`config.mk`:
```
export PLATFORM = asap7
export DESIGN_NAME = mem_arbiter
export DESIGN_NICKNAME = d
export VERILOG_FILES = /design/src/rtl/mem_pkg.sv /design/src/rtl/arb_rr2.sv /design/src/rtl/mem_arbiter.sv
export SDC_FILE = /design/constraint.sdc
export NUM_CORES = 1
export LEC_CHECK = 0
export ABC_AREA = 0
export BUFFER_PORTS_ARGS = -buffer_cell BUFx2_ASAP7_75t_R
export CAP_MARGIN = 20
export CORE_MARGIN = 1
export CORE_UTILIZATION = 48
export CORNER = BC
export DETAILED_ROUTE_END_ITERATION = 16
export PLACE_DENSITY = 0.78
export SLEW_MARGIN = 15
export SYNTH_ARGS = -nofsm -noshare
export SYNTH_HDL_FRONTEND = slang
export SYNTH_HIERARCHICAL = 1
export SYNTH_MINIMUM_KEEP_SIZE = 0
export SYNTH_SLANG_ARGS = --single-unit
```
`constraint.sdc`:
```
# times in ps, capacitances in fF
create_clock -name clk -period 290 [get_ports clk]
set_input_delay 58 -clock clk [delete_from_list [all_inputs] [get_ports clk]]
set_output_delay 58 -clock clk [all_outputs]
set_load 5 [all_outputs]
```
`src/rtl/mem_pkg.sv`:
```
// Shared memory-bus widths and arbiter state type.
// Used by the arbiter, the SRAM controller and the core.
package mem_pkg;

   localparam int ADR_W = 18;
   localparam int DAT_W = 16;
   localparam int SEL_W = 2;

   typedef enum logic {
      IDLE = 1'b0,
      BUSY = 1'b1
   } state_t;

endpackage

```
`src/rtl/arb_rr2.sv`:
```
// Two-way round-robin pick with last-grant pointer.
// Ports: clk, rst (async low), req_i[1:0], take_i, gnt_o.
module arb_rr2 (
   input  logic       clk,
   input  logic       rst,
   input  logic [1:0] req_i,
   input  logic       take_i,
   output logic       gnt_o
);

   logic last_q;

   // On a tie the master not granted last wins.
   always_comb begin
      gnt_o = 1'b0;
      unique case (req_i)
         2'b11:   gnt_o = ~last_q;
         2'b10:   gnt_o = 1'b1;
         default: gnt_o = 1'b0;
      endcase
   end

   // Pointer starts at 1 so m0 wins the first tie.
   always_ff @(posedge clk or negedge rst) begin
      if (!rst) begin
         last_q <= 1'b1;
      end else if (take_i && (|req_i)) begin
         last_q <= gnt_o;
      end
   end

endmodule

```
`src/rtl/mem_arbiter.sv`:
```
// Two-master memory arbiter with ack timeout.
// Ports: clk, rst, m0_*/m1_* masters, s_* slave, busy.
module mem_arbiter
   import mem_pkg::*;
#(
   parameter logic [7:0] TIMEOUT = 8'd255
) (
   input  logic             clk,
   input  logic             rst,
   input  logic [ADR_W-1:0] m0_adr,
   input  logic             m0_req,
   input  logic             m0_write,
   input  logic [SEL_W-1:0] m0_sel,
   input  logic [DAT_W-1:0] m0_wdata,
   output logic             m0_ack,
   output logic             m0_err,
   output logic [DAT_W-1:0] m0_rdata,
   input  logic [ADR_W-1:0] m1_adr,
   input  logic             m1_req,
   input  logic             m1_write,
   input  logic [SEL_W-1:0] m1_sel,
   input  logic [DAT_W-1:0] m1_wdata,
   output logic             m1_ack,
   output logic             m1_err,
   output logic [DAT_W-1:0] m1_rdata,
   output logic [ADR_W-1:0] s_adr,
   output logic             s_req,
   output logic             s_write,
   output logic [SEL_W-1:0] s_sel,
   output logic [DAT_W-1:0] s_wdata,
   input  logic             s_ack,
   input  logic [DAT_W-1:0] s_rdata,
   output logic             busy
);

   state_t           state_q;
   logic             gnt_q;
   logic [7:0]       cnt_q;
   logic [7:0]       cnt_d;
   logic [ADR_W-1:0] adr_q;
   logic             req_q;
   logic             we_q;
   logic [SEL_W-1:0] sel_q;
   logic [DAT_W-1:0] wd_q;
   logic             pick;
   logic             busy_w;
   logic             tmo;
   logic             done;

   arb_rr2 u_arb (
      .clk    (clk),
      .rst    (rst),
      .req_i  ({m1_req, m0_req}),
      .take_i (state_q == IDLE),
      .gnt_o  (pick)
   );

   assign busy_w = (state_q == BUSY);

   // A real ack in the timeout cycle wins over the abort.
   assign tmo  = busy_w & ~s_ack & (cnt_q == TIMEOUT);
   assign done = busy_w & (s_ack | tmo);

   always_comb begin
      cnt_d = cnt_q;
      if (state_q == IDLE) begin
         cnt_d = '0;
      end else if (!done) begin
         cnt_d = cnt_q + 8'd1;
      end
   end

   always_ff @(posedge clk or negedge rst) begin
      if (!rst) begin
         state_q <= IDLE;
         gnt_q   <= 1'b0;
         cnt_q   <= '0;
         adr_q   <= '0;
         req_q   <= 1'b0;
         we_q    <= 1'b0;
         sel_q   <= '0;
         wd_q    <= '0;
      end else begin
         cnt_q <= cnt_d;
         unique case (state_q)
            IDLE: begin
               if (m0_req || m1_req) begin
                  state_q <= BUSY;
                  gnt_q   <= pick;
                  req_q   <= 1'b1;
                  adr_q   <= pick ? m1_adr   : m0_adr;
                  we_q    <= pick ? m1_write : m0_write;
                  sel_q   <= pick ? m1_sel   : m0_sel;
                  wd_q    <= pick ? m1_wdata : m0_wdata;
               end
            end
            BUSY: begin
               if (done) begin
                  state_q <= IDLE;
                  req_q   <= 1'b0;
               end
            end
            default: state_q <= IDLE;
         endcase
      end
   end

   assign s_adr   = adr_q;
   assign s_req   = req_q;
   assign s_write = we_q;
   assign s_sel   = sel_q;
   assign s_wdata = wd_q;
   assign busy    = busy_w;

   assign m0_ack   = done & ~gnt_q;
   assign m1_ack   = done &  gnt_q;
   assign m0_err   = tmo  & ~gnt_q;
   assign m1_err   = tmo  &  gnt_q;
   assign m0_rdata = tmo ? '0 : s_rdata;
   assign m1_rdata = tmo ? '0 : s_rdata;

endmodule

```
==> results.cfg, run 1 <==
[worst_setup_path]
path_depth = 4
critPathTopFamily = simple AND/OR/NAND/NOR gates
critPathSlowestCell = DFFASRHQNx1
max_stage_delay_ps = 55
critPathRequiredTime_ps = 232
path_buf_inv = 1
path_max_fanout = 9
r2r_cells = 4
reg2reg_setup_slack_ps = 54
crit_arrival_ps = 220
start_kind = flop
crit_chain = OR4x2 -> OR3x2 -> AND2x2 -> BUFx2
critPathKind = flop to output port
endpoint_kind = output port

[clocking]
cts_tree = built
clock_sinks = 49
clk_latency_ps = 41
clkSlewWorstSetupHoldPaths_ps = 32
clk_path_buf_depth = 2
htreeDepth = 2
cts_buffers = 5
clk_root_buffer_cell = BUFx2

[sta]
relSlewSlack = 0.3088
period_needed_ps = 278.3
fin_skew_ps = 3.915
rsz0062_at_grt = false
fin_tns_setup_ps = 0
fin_ws_ps = 11.74
setup_viol = 0
worst_pin_slew_ps = 221.2
min_period_over_period = 0.9595
drv_slew = 0
final_hold_viol_count = 0
max_freq_mhz = 3594

[route]
wl_m4_um = 156
vias_per_cell = 5.810
routed_wirelength_um = 989
wl_m3_um = 436
drt_iter0_markers = 79
route.vias.total = 3573
dr.pass1.iters = 4
maxUsedRoutingLayer = M5
wire_per_inst_um = 1.608
drt-m2-wl_um = 337
drc = 0
detail-route-antenna-nets = 0

[global_routing]
gr-total-overflow = 0
grt_use_total = 0.08800
grt_start_max_net_pins = 76
grt_pass1_wl_um = 1574
grt_pass1_vias = 3587

[yosys]
synth-simple-area-share = 0.1822
synthFlopType = DFFASRHQNx1
synth_cell_type_count = 27
yosys_warnings = 33
synthesis.area_um2 = 44.32
yosysSeqAreaShare = 0.4191
synth_comb_area_leader = compound AO/OA/AOI/OAI gates
synthCells = 348
ys_ff_latch = 49
syn_avg_cell_area_um2 = 0.1274
synthXorXnorAreaFrac = 0
async_flop_share = 1.000
synth_fa_ha_area_frac = 0
synth_compound_area_frac = 0.2434

[die]
initial_core_util = 0.4907
dieHeight_um = 11.61
rows = 35
die-width_um = 11.61
core_um2 = 90.32
die-area_um2 = 134.8
io_pins = 170

[cells_and_area]
antenna_cells = 0
seq_area_um2 = 18.57
layout_commonest_cell = BUFx2
layout-drive-gt1-share = 0.4752
nFillCells = 528
fin_nets = 639
multiInputGateArea_um2 = 19.00
final_cell_mix = BUFx2 (175), INVx1 (81), DFFASRHQNx1 (49), TIEHIx1 (49)
area_growth_pct = 34.18

[power]
vdd_drop_max_mv = 4.648
p_leak_nw = 30.16
power.density_nw_per_um2 = 19690

[min_path]
hold_class = input port to asynchronous set/reset pin

[placement]
pre_cts_slack_ps = 24.87
hpwlAfterDp_um = 804.8
portBuffers = 169
place_congestion = 0.5498

[job]
cap_viol_max_count = 0

[run_status]
status = complete, no violations
layer usage:
metal / global-route usage / vias up
M5: 0.03367 / 0
M2: 0.1783 / 1831
M6: 0 / 0
M3: 0.1645 / 261
M1: - / 1425
M7: 0 / -
M4: 0.06030 / 56
final timing paths:
check | endpoint | from
max | m1_rdata[1] | cnt_q[2]
min | s_sel[1] | rst
max reg2reg | s_wdata[14] | u_arb/last_q
min reg2reg | s_wdata[11] | s_wdata[11]
max in group asynchronous | s_adr[16] | rst
min in group clk | s_adr[1] | m0_adr[1]
kinds of logic after synthesis:
kind of cell,Yosys count
other,2
AOI/OAI and AO/OA,93
DFF,49
buffers and inverters,122
and+or+nand+nor,82
metrics by stage:
step                total power, mW  cell area [um2]  std cells  hold slack [ps]    util
global placement              1.045            58.39        603            39.00  0.6465
detailed placement            1.052            58.39        603            39.31  0.6465
global route                  1.210            59.47        615            24.06  0.6584
finish                        1.171            59.47        615            24.02  0.6584
CTS                           1.174            59.28        613            24.55  0.6563
floorplan                    0.8868            46.38        395            32.21       -
synthesized netlist by cell type (4+ instances only):
library cell  instances  share of area
AND2x2                9          0.018
AND2x4                8          0.026
AND3x1                5         0.0099
AOI21x1              40           0.11
BUFx2                33          0.054
BUFx3                 4         0.0079
DFFASRHQNx1          49           0.42
INVx1                81          0.080
NAND2x1              37          0.073
NOR2x1                6          0.012
OA211x2              40           0.11
OAI21x1               6          0.016
sequential cells by signal, indices dropped and copies added (netlist names):
| register | count |
|---|---|
| busy | 1 |
| u_arb/last_q | 1 |
| s_sel | 2 |
| gnt_q | 1 |
| s_wdata | 16 |
| s_req | 1 |
| cnt_q | 8 |
| s_adr | 18 |
| s_write | 1 |
power by group:
group / internal, mW / total, mW / switching, mW / leakage (nW)
clock network: 0.0455 / 0.125 / 0.0795 / 0.462
logic: 0.235 / 0.599 / 0.364 / 23.9
registers: 0.370 / 0.447 / 0.0769 / 5.79
total: 0.651 / 1.17 / 0.520 / 30.2
repair_timing:
item                                    in CTS  in global routing
resized for setup                            1                  0
hold buffers                                 0                  0
endpoints found under the setup margin      32                 32
pin swaps                                    0                  1
setup buffers                                2                  1
gates cloned                                 0                  1
area by class of cell:
class	instances	area share
tap	70	0.03432
clock buffer	7	0.01030
inverter	82	0.06055
timing repair buffer	181	0.2258
tie	49	0.03604
clock inverter	1	0.001226
sequential	49	0.3123
multi-input combinational	176	0.3194
(Power assumes the default switching activity.)
==> run 2, diff against run 1 <==
--- a/config.mk
+++ b/config.mk
@@ -13,6 +13,7 @@
 export CORNER = BC
 export DETAILED_ROUTE_END_ITERATION = 16
 export PLACE_DENSITY = 0.78
+export RECOVER_POWER = 50
 export SLEW_MARGIN = 15
 export SYNTH_ARGS = -nofsm -noshare
 export SYNTH_HDL_FRONTEND = slang
==> constraint.sdc (replaced) <==
# times in ps, capacitances in fF
create_clock -name clk -period 290 [get_ports clk]
set_input_delay 29 -clock clk [delete_from_list [all_inputs] [get_ports clk]]
set_output_delay 29 -clock clk [all_outputs]
set_load 5 [all_outputs]
==> run 2 against run 1 <==
  * Flip-flop and latch count is the same
  * Clock skew shrank 0.40 ps
  * Critical path depth did not move
  * Via count is 2.0% lower
  * Combinational power is essentially flat
  * Cell area shrank 1.1%
  * Routed wire length shrank 2.4%
  * Sequential power about the same
  * Critical path type unchanged
  * Critical endpoint is now m1_rdata[3]
  * Largest cell class unchanged
  * Highest routed layer unchanged
==> results.cfg, run 2 (synthesis results as in run 1) <==
[route]
vias_per_cell = 5.762
routed_wirelength_um = 965
drc = 0
dr.pass1.iters = 3
route.vias.total = 3503
wire_per_inst_um = 1.587
drt_iter0_markers = 85
detail-route-antenna-nets = 0

[global_routing]
grt_start_max_net_pins = 76
grt_pass1_wl_um = 1572
grt_pass1_vias = 3469
grt_use_total = 0.08749
gr-total-overflow = 0

[sta]
relSlewSlack = 0.4619
worst_hold_slack_ps = 11.03
fin_skew_ps = 3.513
final_hold_viol_count = 0
period_needed_ps = 275.9
worst_pin_slew_ps = 172.2
drv_slew = 0
min_period_over_period = 0.9513
setup_viol = 0
fin_tns_setup_ps = 0
fin_ws_ps = 14.12
rsz0062_at_grt = false
max_freq_mhz = 3625

[cells_and_area]
layout-drive-gt1-share = 0.4684
finalNonFillerCells = 608
antenna_cells = 0
fin_nets = 633
area_growth_pct = 32.73
layout_commonest_cell = BUFx2
final_core_util = 0.6513
final_cell_mix = BUFx2 (177), INVx1 (81), DFFASRHQNx1 (49), TIEHIx1 (49)
stdcell_area_um2 = 58.83
largest_reg_flops = 18

[power]
clkPwrFrac = 0.102
power_switching_mw = 0.5158
power.density_nw_per_um2 = 19790
p_int_mw = 0.6482
p_leak_nw = 29.20
switching_share = 0.4431
pwr-share-comb = 0.513
finalPower_mw = 1.164
vdd_drop_max_mv = 5.149
seqPwrFrac = 0.385

[die]
die-width_um = 11.61
rows = 35
core_um2 = 90.32
io_pins = 170
dieHeight_um = 11.61
die-area_um2 = 134.8
initial_core_util = 0.4907

[worst_setup_path]
critPathKind = flop to output port
max_stage_delay_ps = 55
critPathRequiredTime_ps = 261
start_kind = flop
endpoint_kind = output port
r2r-start = u_arb/last_q
critPathLaunch = cnt_q[2]
crit_arrival_ps = 247
critPathSlowestCell = OR3x4
path_max_fanout = 18
crit_chain = OR4x2 -> OR3x4 -> AND2x2 -> BUFx2

[clocking]
clkSlewWorstSetupHoldPaths_ps = 30
cts_buffers = 5
clk_root_buffer_cell = BUFx2
clk_path_buf_depth = 2
cts_tree = built
hold_buffers = 0
clock_sinks = 49
clk_latency_ps = 40
htreeDepth = 2

[min_path]
holdCritStartpoint = m0_adr[6]
hold_class = input port to flop

[placement]
placed_area_um2 = 57.96
pre_cts_slack_ps = 47.50
dp.cells = 598
place_congestion = 0.5442
hpwlAfterDp_um = 788
portBuffers = 169

[run_status]
status = complete, no violations

[job]
cap_viol_max_count = 0
## run 2: worst max-delay path, delay by kind of cell, from the launching register on
kind,cells,cell delay (ps)
buffers and inverters,1,19
AND/OR/NAND/NOR,3,129
flip-flops,1,54
## run 2: final timing paths
| check | slack, ps | cells past startpoint | end |
|---|---|---|---|
| setup / recovery | 14 | 4 | m1_rdata[3] |
| hold / removal | 11 | 4 | s_adr[6] |
| setup reg to reg | 78 | 4 | s_wdata[0] |
| hold reg to reg | 40 | 1 | s_wdata[1] |
| max in group asynchronous | 214 | 1 | u_arb/last_q |
| min in group asynchronous | 11 | 1 | s_sel[1] |
## run 2: cell type report
type                    count  area (um2)
tie cells                  49       2.143
fillers                   501       31.49
inverters                  82       3.601
multi-input cells         175       18.90
repair buffers            176       12.96
clock buffers               7      0.6124
well taps                  70       2.041
flip-flops and latches     49       18.57
## run 2: timing repair
item / CTS / global route
resized for setup: 1 / 0
setup endpoints to repair: 11 / 32
setup buffers: 0 / 3
## run 2: routing by layer
metal / wire length [um] / global-route usage
M4: 171 / 0.06267
M7: 0 / 0
M6: 0 / 0
M5: 49 / 0.02816
M3: 418 / 0.1613
M2: 325 / 0.1822
## run 2: power by group through the flow
stage | Clock (mW) | Sequential (mW) | Combinational, mW
after global routing | 0.128 | 0.455 | 0.623
after CTS | 0.121 | 0.453 | 0.591
after global placement | 0 | 0.458 | 0.586
after floorplan | 0 | 0.446 | 0.441
after detailed placement | 0 | 0.459 | 0.591
final | 0.119 | 0.448 | 0.597
==> run 3, diff against run 2 <==
--- a/config.mk
+++ b/config.mk
@@ -8,8 +8,10 @@
 export ABC_AREA = 0
 export BUFFER_PORTS_ARGS = -buffer_cell BUFx2_ASAP7_75t_R
 export CAP_MARGIN = 20
+export CELL_PAD_IN_SITES_DETAIL_PLACEMENT = 1
+export CELL_PAD_IN_SITES_GLOBAL_PLACEMENT = 2
 export CORE_MARGIN = 1
-export CORE_UTILIZATION = 48
+export CORE_UTILIZATION = 28
 export CORNER = BC
 export DETAILED_ROUTE_END_ITERATION = 16
 export PLACE_DENSITY = 0.78
==> run 3 against run 2 <==
  * Register-to-register slack about the same
  * Clock skew fell by 1.5 ps
  * Non-clock buffer count stayed put
  * Routed wire length is 17% higher
  * Flip-flop and latch count unchanged
  * Clock-buffer cell count decreased by 1
  * Final cell count up 3.8%
  * First-iteration DRC count shrank 21%
==> results.cfg, run 3 (synthesis results as in run 1) <==
[worst_setup_path]
path_max_fanout = 18
max_stage_delay_ps = 55
critPathRequiredTime_ps = 261
reg2reg_setup_slack_ps = 78
critPathSlowestCell = OR3x4
path_buf_inv = 1
r2r-start = u_arb/last_q
r2r_cells = 5
start_kind = flop
timing.rr.end = s_wdata[5]
critPathTopFamily = simple AND/OR/NAND/NOR gates
endpoint_kind = output port
crit_chain = OR4x2 -> OR3x4 -> AND2x2 -> BUFx2
crit_arrival_ps = 250
critPathKind = flop to output port

[die]
die-width_um = 14.58
rows = 46
initial_core_util = 0.2849
io_pins = 170
die-area_um2 = 212.6
core_um2 = 155.6
dieHeight_um = 14.58

[clocking]
htreeDepth = 2
cts_tree = built
cts_buffers = 5
clkSlewWorstSetupHoldPaths_ps = 22
clock_sinks = 49
clk_path_buf_depth = 2
clk_latency_ps = 43
clk_root_buffer_cell = BUFx4

[sta]
fin_ws_ps = 11.28
setup_viol = 0
period_needed_ps = 278.7
max_freq_mhz = 3588
drv_slew = 0
fin_tns_setup_ps = 0
final_hold_viol_count = 0
worst_pin_slew_ps = 183.4
fin_skew_ps = 2.025
min_period_over_period = 0.9611
rsz0062_at_grt = false
relSlewSlack = 0.4268

[cells_and_area]
area_growth_pct = 34.90
fin_nets = 633
final_cell_mix = BUFx2 (172), INVx1 (81), DFFASRHQNx1 (49), TIEHIx1 (49)
layout_commonest_cell = BUFx2
largest_reg_flops = 18
antenna_cells = 0
layout-drive-gt1-share = 0.4694
nFillCells = 1039

[min_path]
holdCritStartpoint = m0_adr[5]
holdPathEnd = s_adr[5]
hold_class = input port to flop
holdPathStages = 4

[placement]
place_congestion = 0.5283
portBuffers = 169
pre_cts_slack_ps = 46.23
hpwlAfterDp_um = 916.1

[route]
wire_per_inst_um = 1.789
drc = 0
route.vias.total = 3563
vias_per_cell = 5.647
detail-route-antenna-nets = 0
drt_iter0_markers = 67
dr.pass1.iters = 3
routed_wirelength_um = 1129

[power]
vdd_drop_max_mv = 3.741
p_leak_nw = 29.49
power.density_nw_per_um2 = 20070

[global_routing]
grt_start_max_net_pins = 50
grt_pass1_vias = 3704
grt_pass1_wl_um = 1794
gr-total-overflow = 0
grt_use_total = 0.06542

[run_status]
status = complete, no violations

[job]
cap_viol_max_count = 0
[run 3: cell types whose count changed in the layout (fill, tap and decap cells not counted), sizes merged]
cell	previous run	this run
BUF	183	182
INV	82	84
[run 3: power breakdown]
group | internal (mW) | leakage [nW] | switching (mW) | total, mW
sequential | 0.371 | 5.79 | 0.0768 | 0.448
combinational | 0.232 | 23.0 | 0.368 | 0.600
clock | 0.0685 | 0.707 | 0.0839 | 0.152
total | 0.671 | 29.5 | 0.529 | 1.20
[run 3: per-layer routing]
metal | part of all wire | up-vias | global-route usage | wire length (um)
M1 | - | 1411 | - | -
M2 | 0.38 | 1875 | 0.1392 | 434
M3 | 0.42 | 216 | 0.1186 | 475
M4 | 0.14 | 61 | 0.04132 | 159
M5 | 0.052 | 0 | 0.02436 | 59
M6 | 0 | 0 | 0 | 0
M7 | 0 | - | 0 | 0
[run 3: how the worst max path moves through the flow]
stage	start	to	slack, ps	depth (start not counted)
final	cnt_q[2]	m1_rdata[15]	11	4
after detailed placement	cnt_q[1]	m1_rdata[15]	46	4
after floorplan	cnt_q[0]	m1_rdata[10]	78	6
after global routing	cnt_q[2]	m0_rdata[0]	2	4
after CTS	cnt_q[0]	m1_rdata[15]	0.7	4
after global placement	cnt_q[1]	m0_rdata[15]	49	4
[run 3: worst register-to-register path, stage by stage, from the launching register on]
cell         delay, ps
DFFASRHQNx1         51
OA21x2              51
BUFx6f              41
NAND2x1             18
OA211x2             28
AOI21x1             10
[run 3: final cells by class]
type,count,area (um2),share of cell area
clock buffers,6,0.7436,0.01244
clock inverters,2,0.1458,0.002438
inverters,82,3.601,0.06023
multi-input cells,175,18.90,0.3160
flip-flops and latches,49,18.57,0.3107
well taps,92,2.683,0.04487
tie cells,49,2.143,0.03584
repair buffers,176,13.01,0.2175
[run 3: metrics by stage]
stage	utilization	instances	area (um2)	power, mW	hold WS (ps)
final	0.3843	631	59.79	1.200	7.722
after global routing	0.3843	631	59.79	1.249	6.100
after CTS	0.3840	630	59.75	1.216	7.097
after detailed placement	0.3775	621	58.74	1.062	39.37
after global placement	0.3775	621	58.74	1.056	39.11
after floorplan	-	395	46.38	0.8868	3.208
[run 3: repair_timing]
action | 4_1_cts | 5_1_grt
endpoints found under the setup margin | 32 | 32
setup buffers | 1 | 1
resized for setup | 1 | 0
hold buffers | 0 | 0
pin swaps | 0 | 0
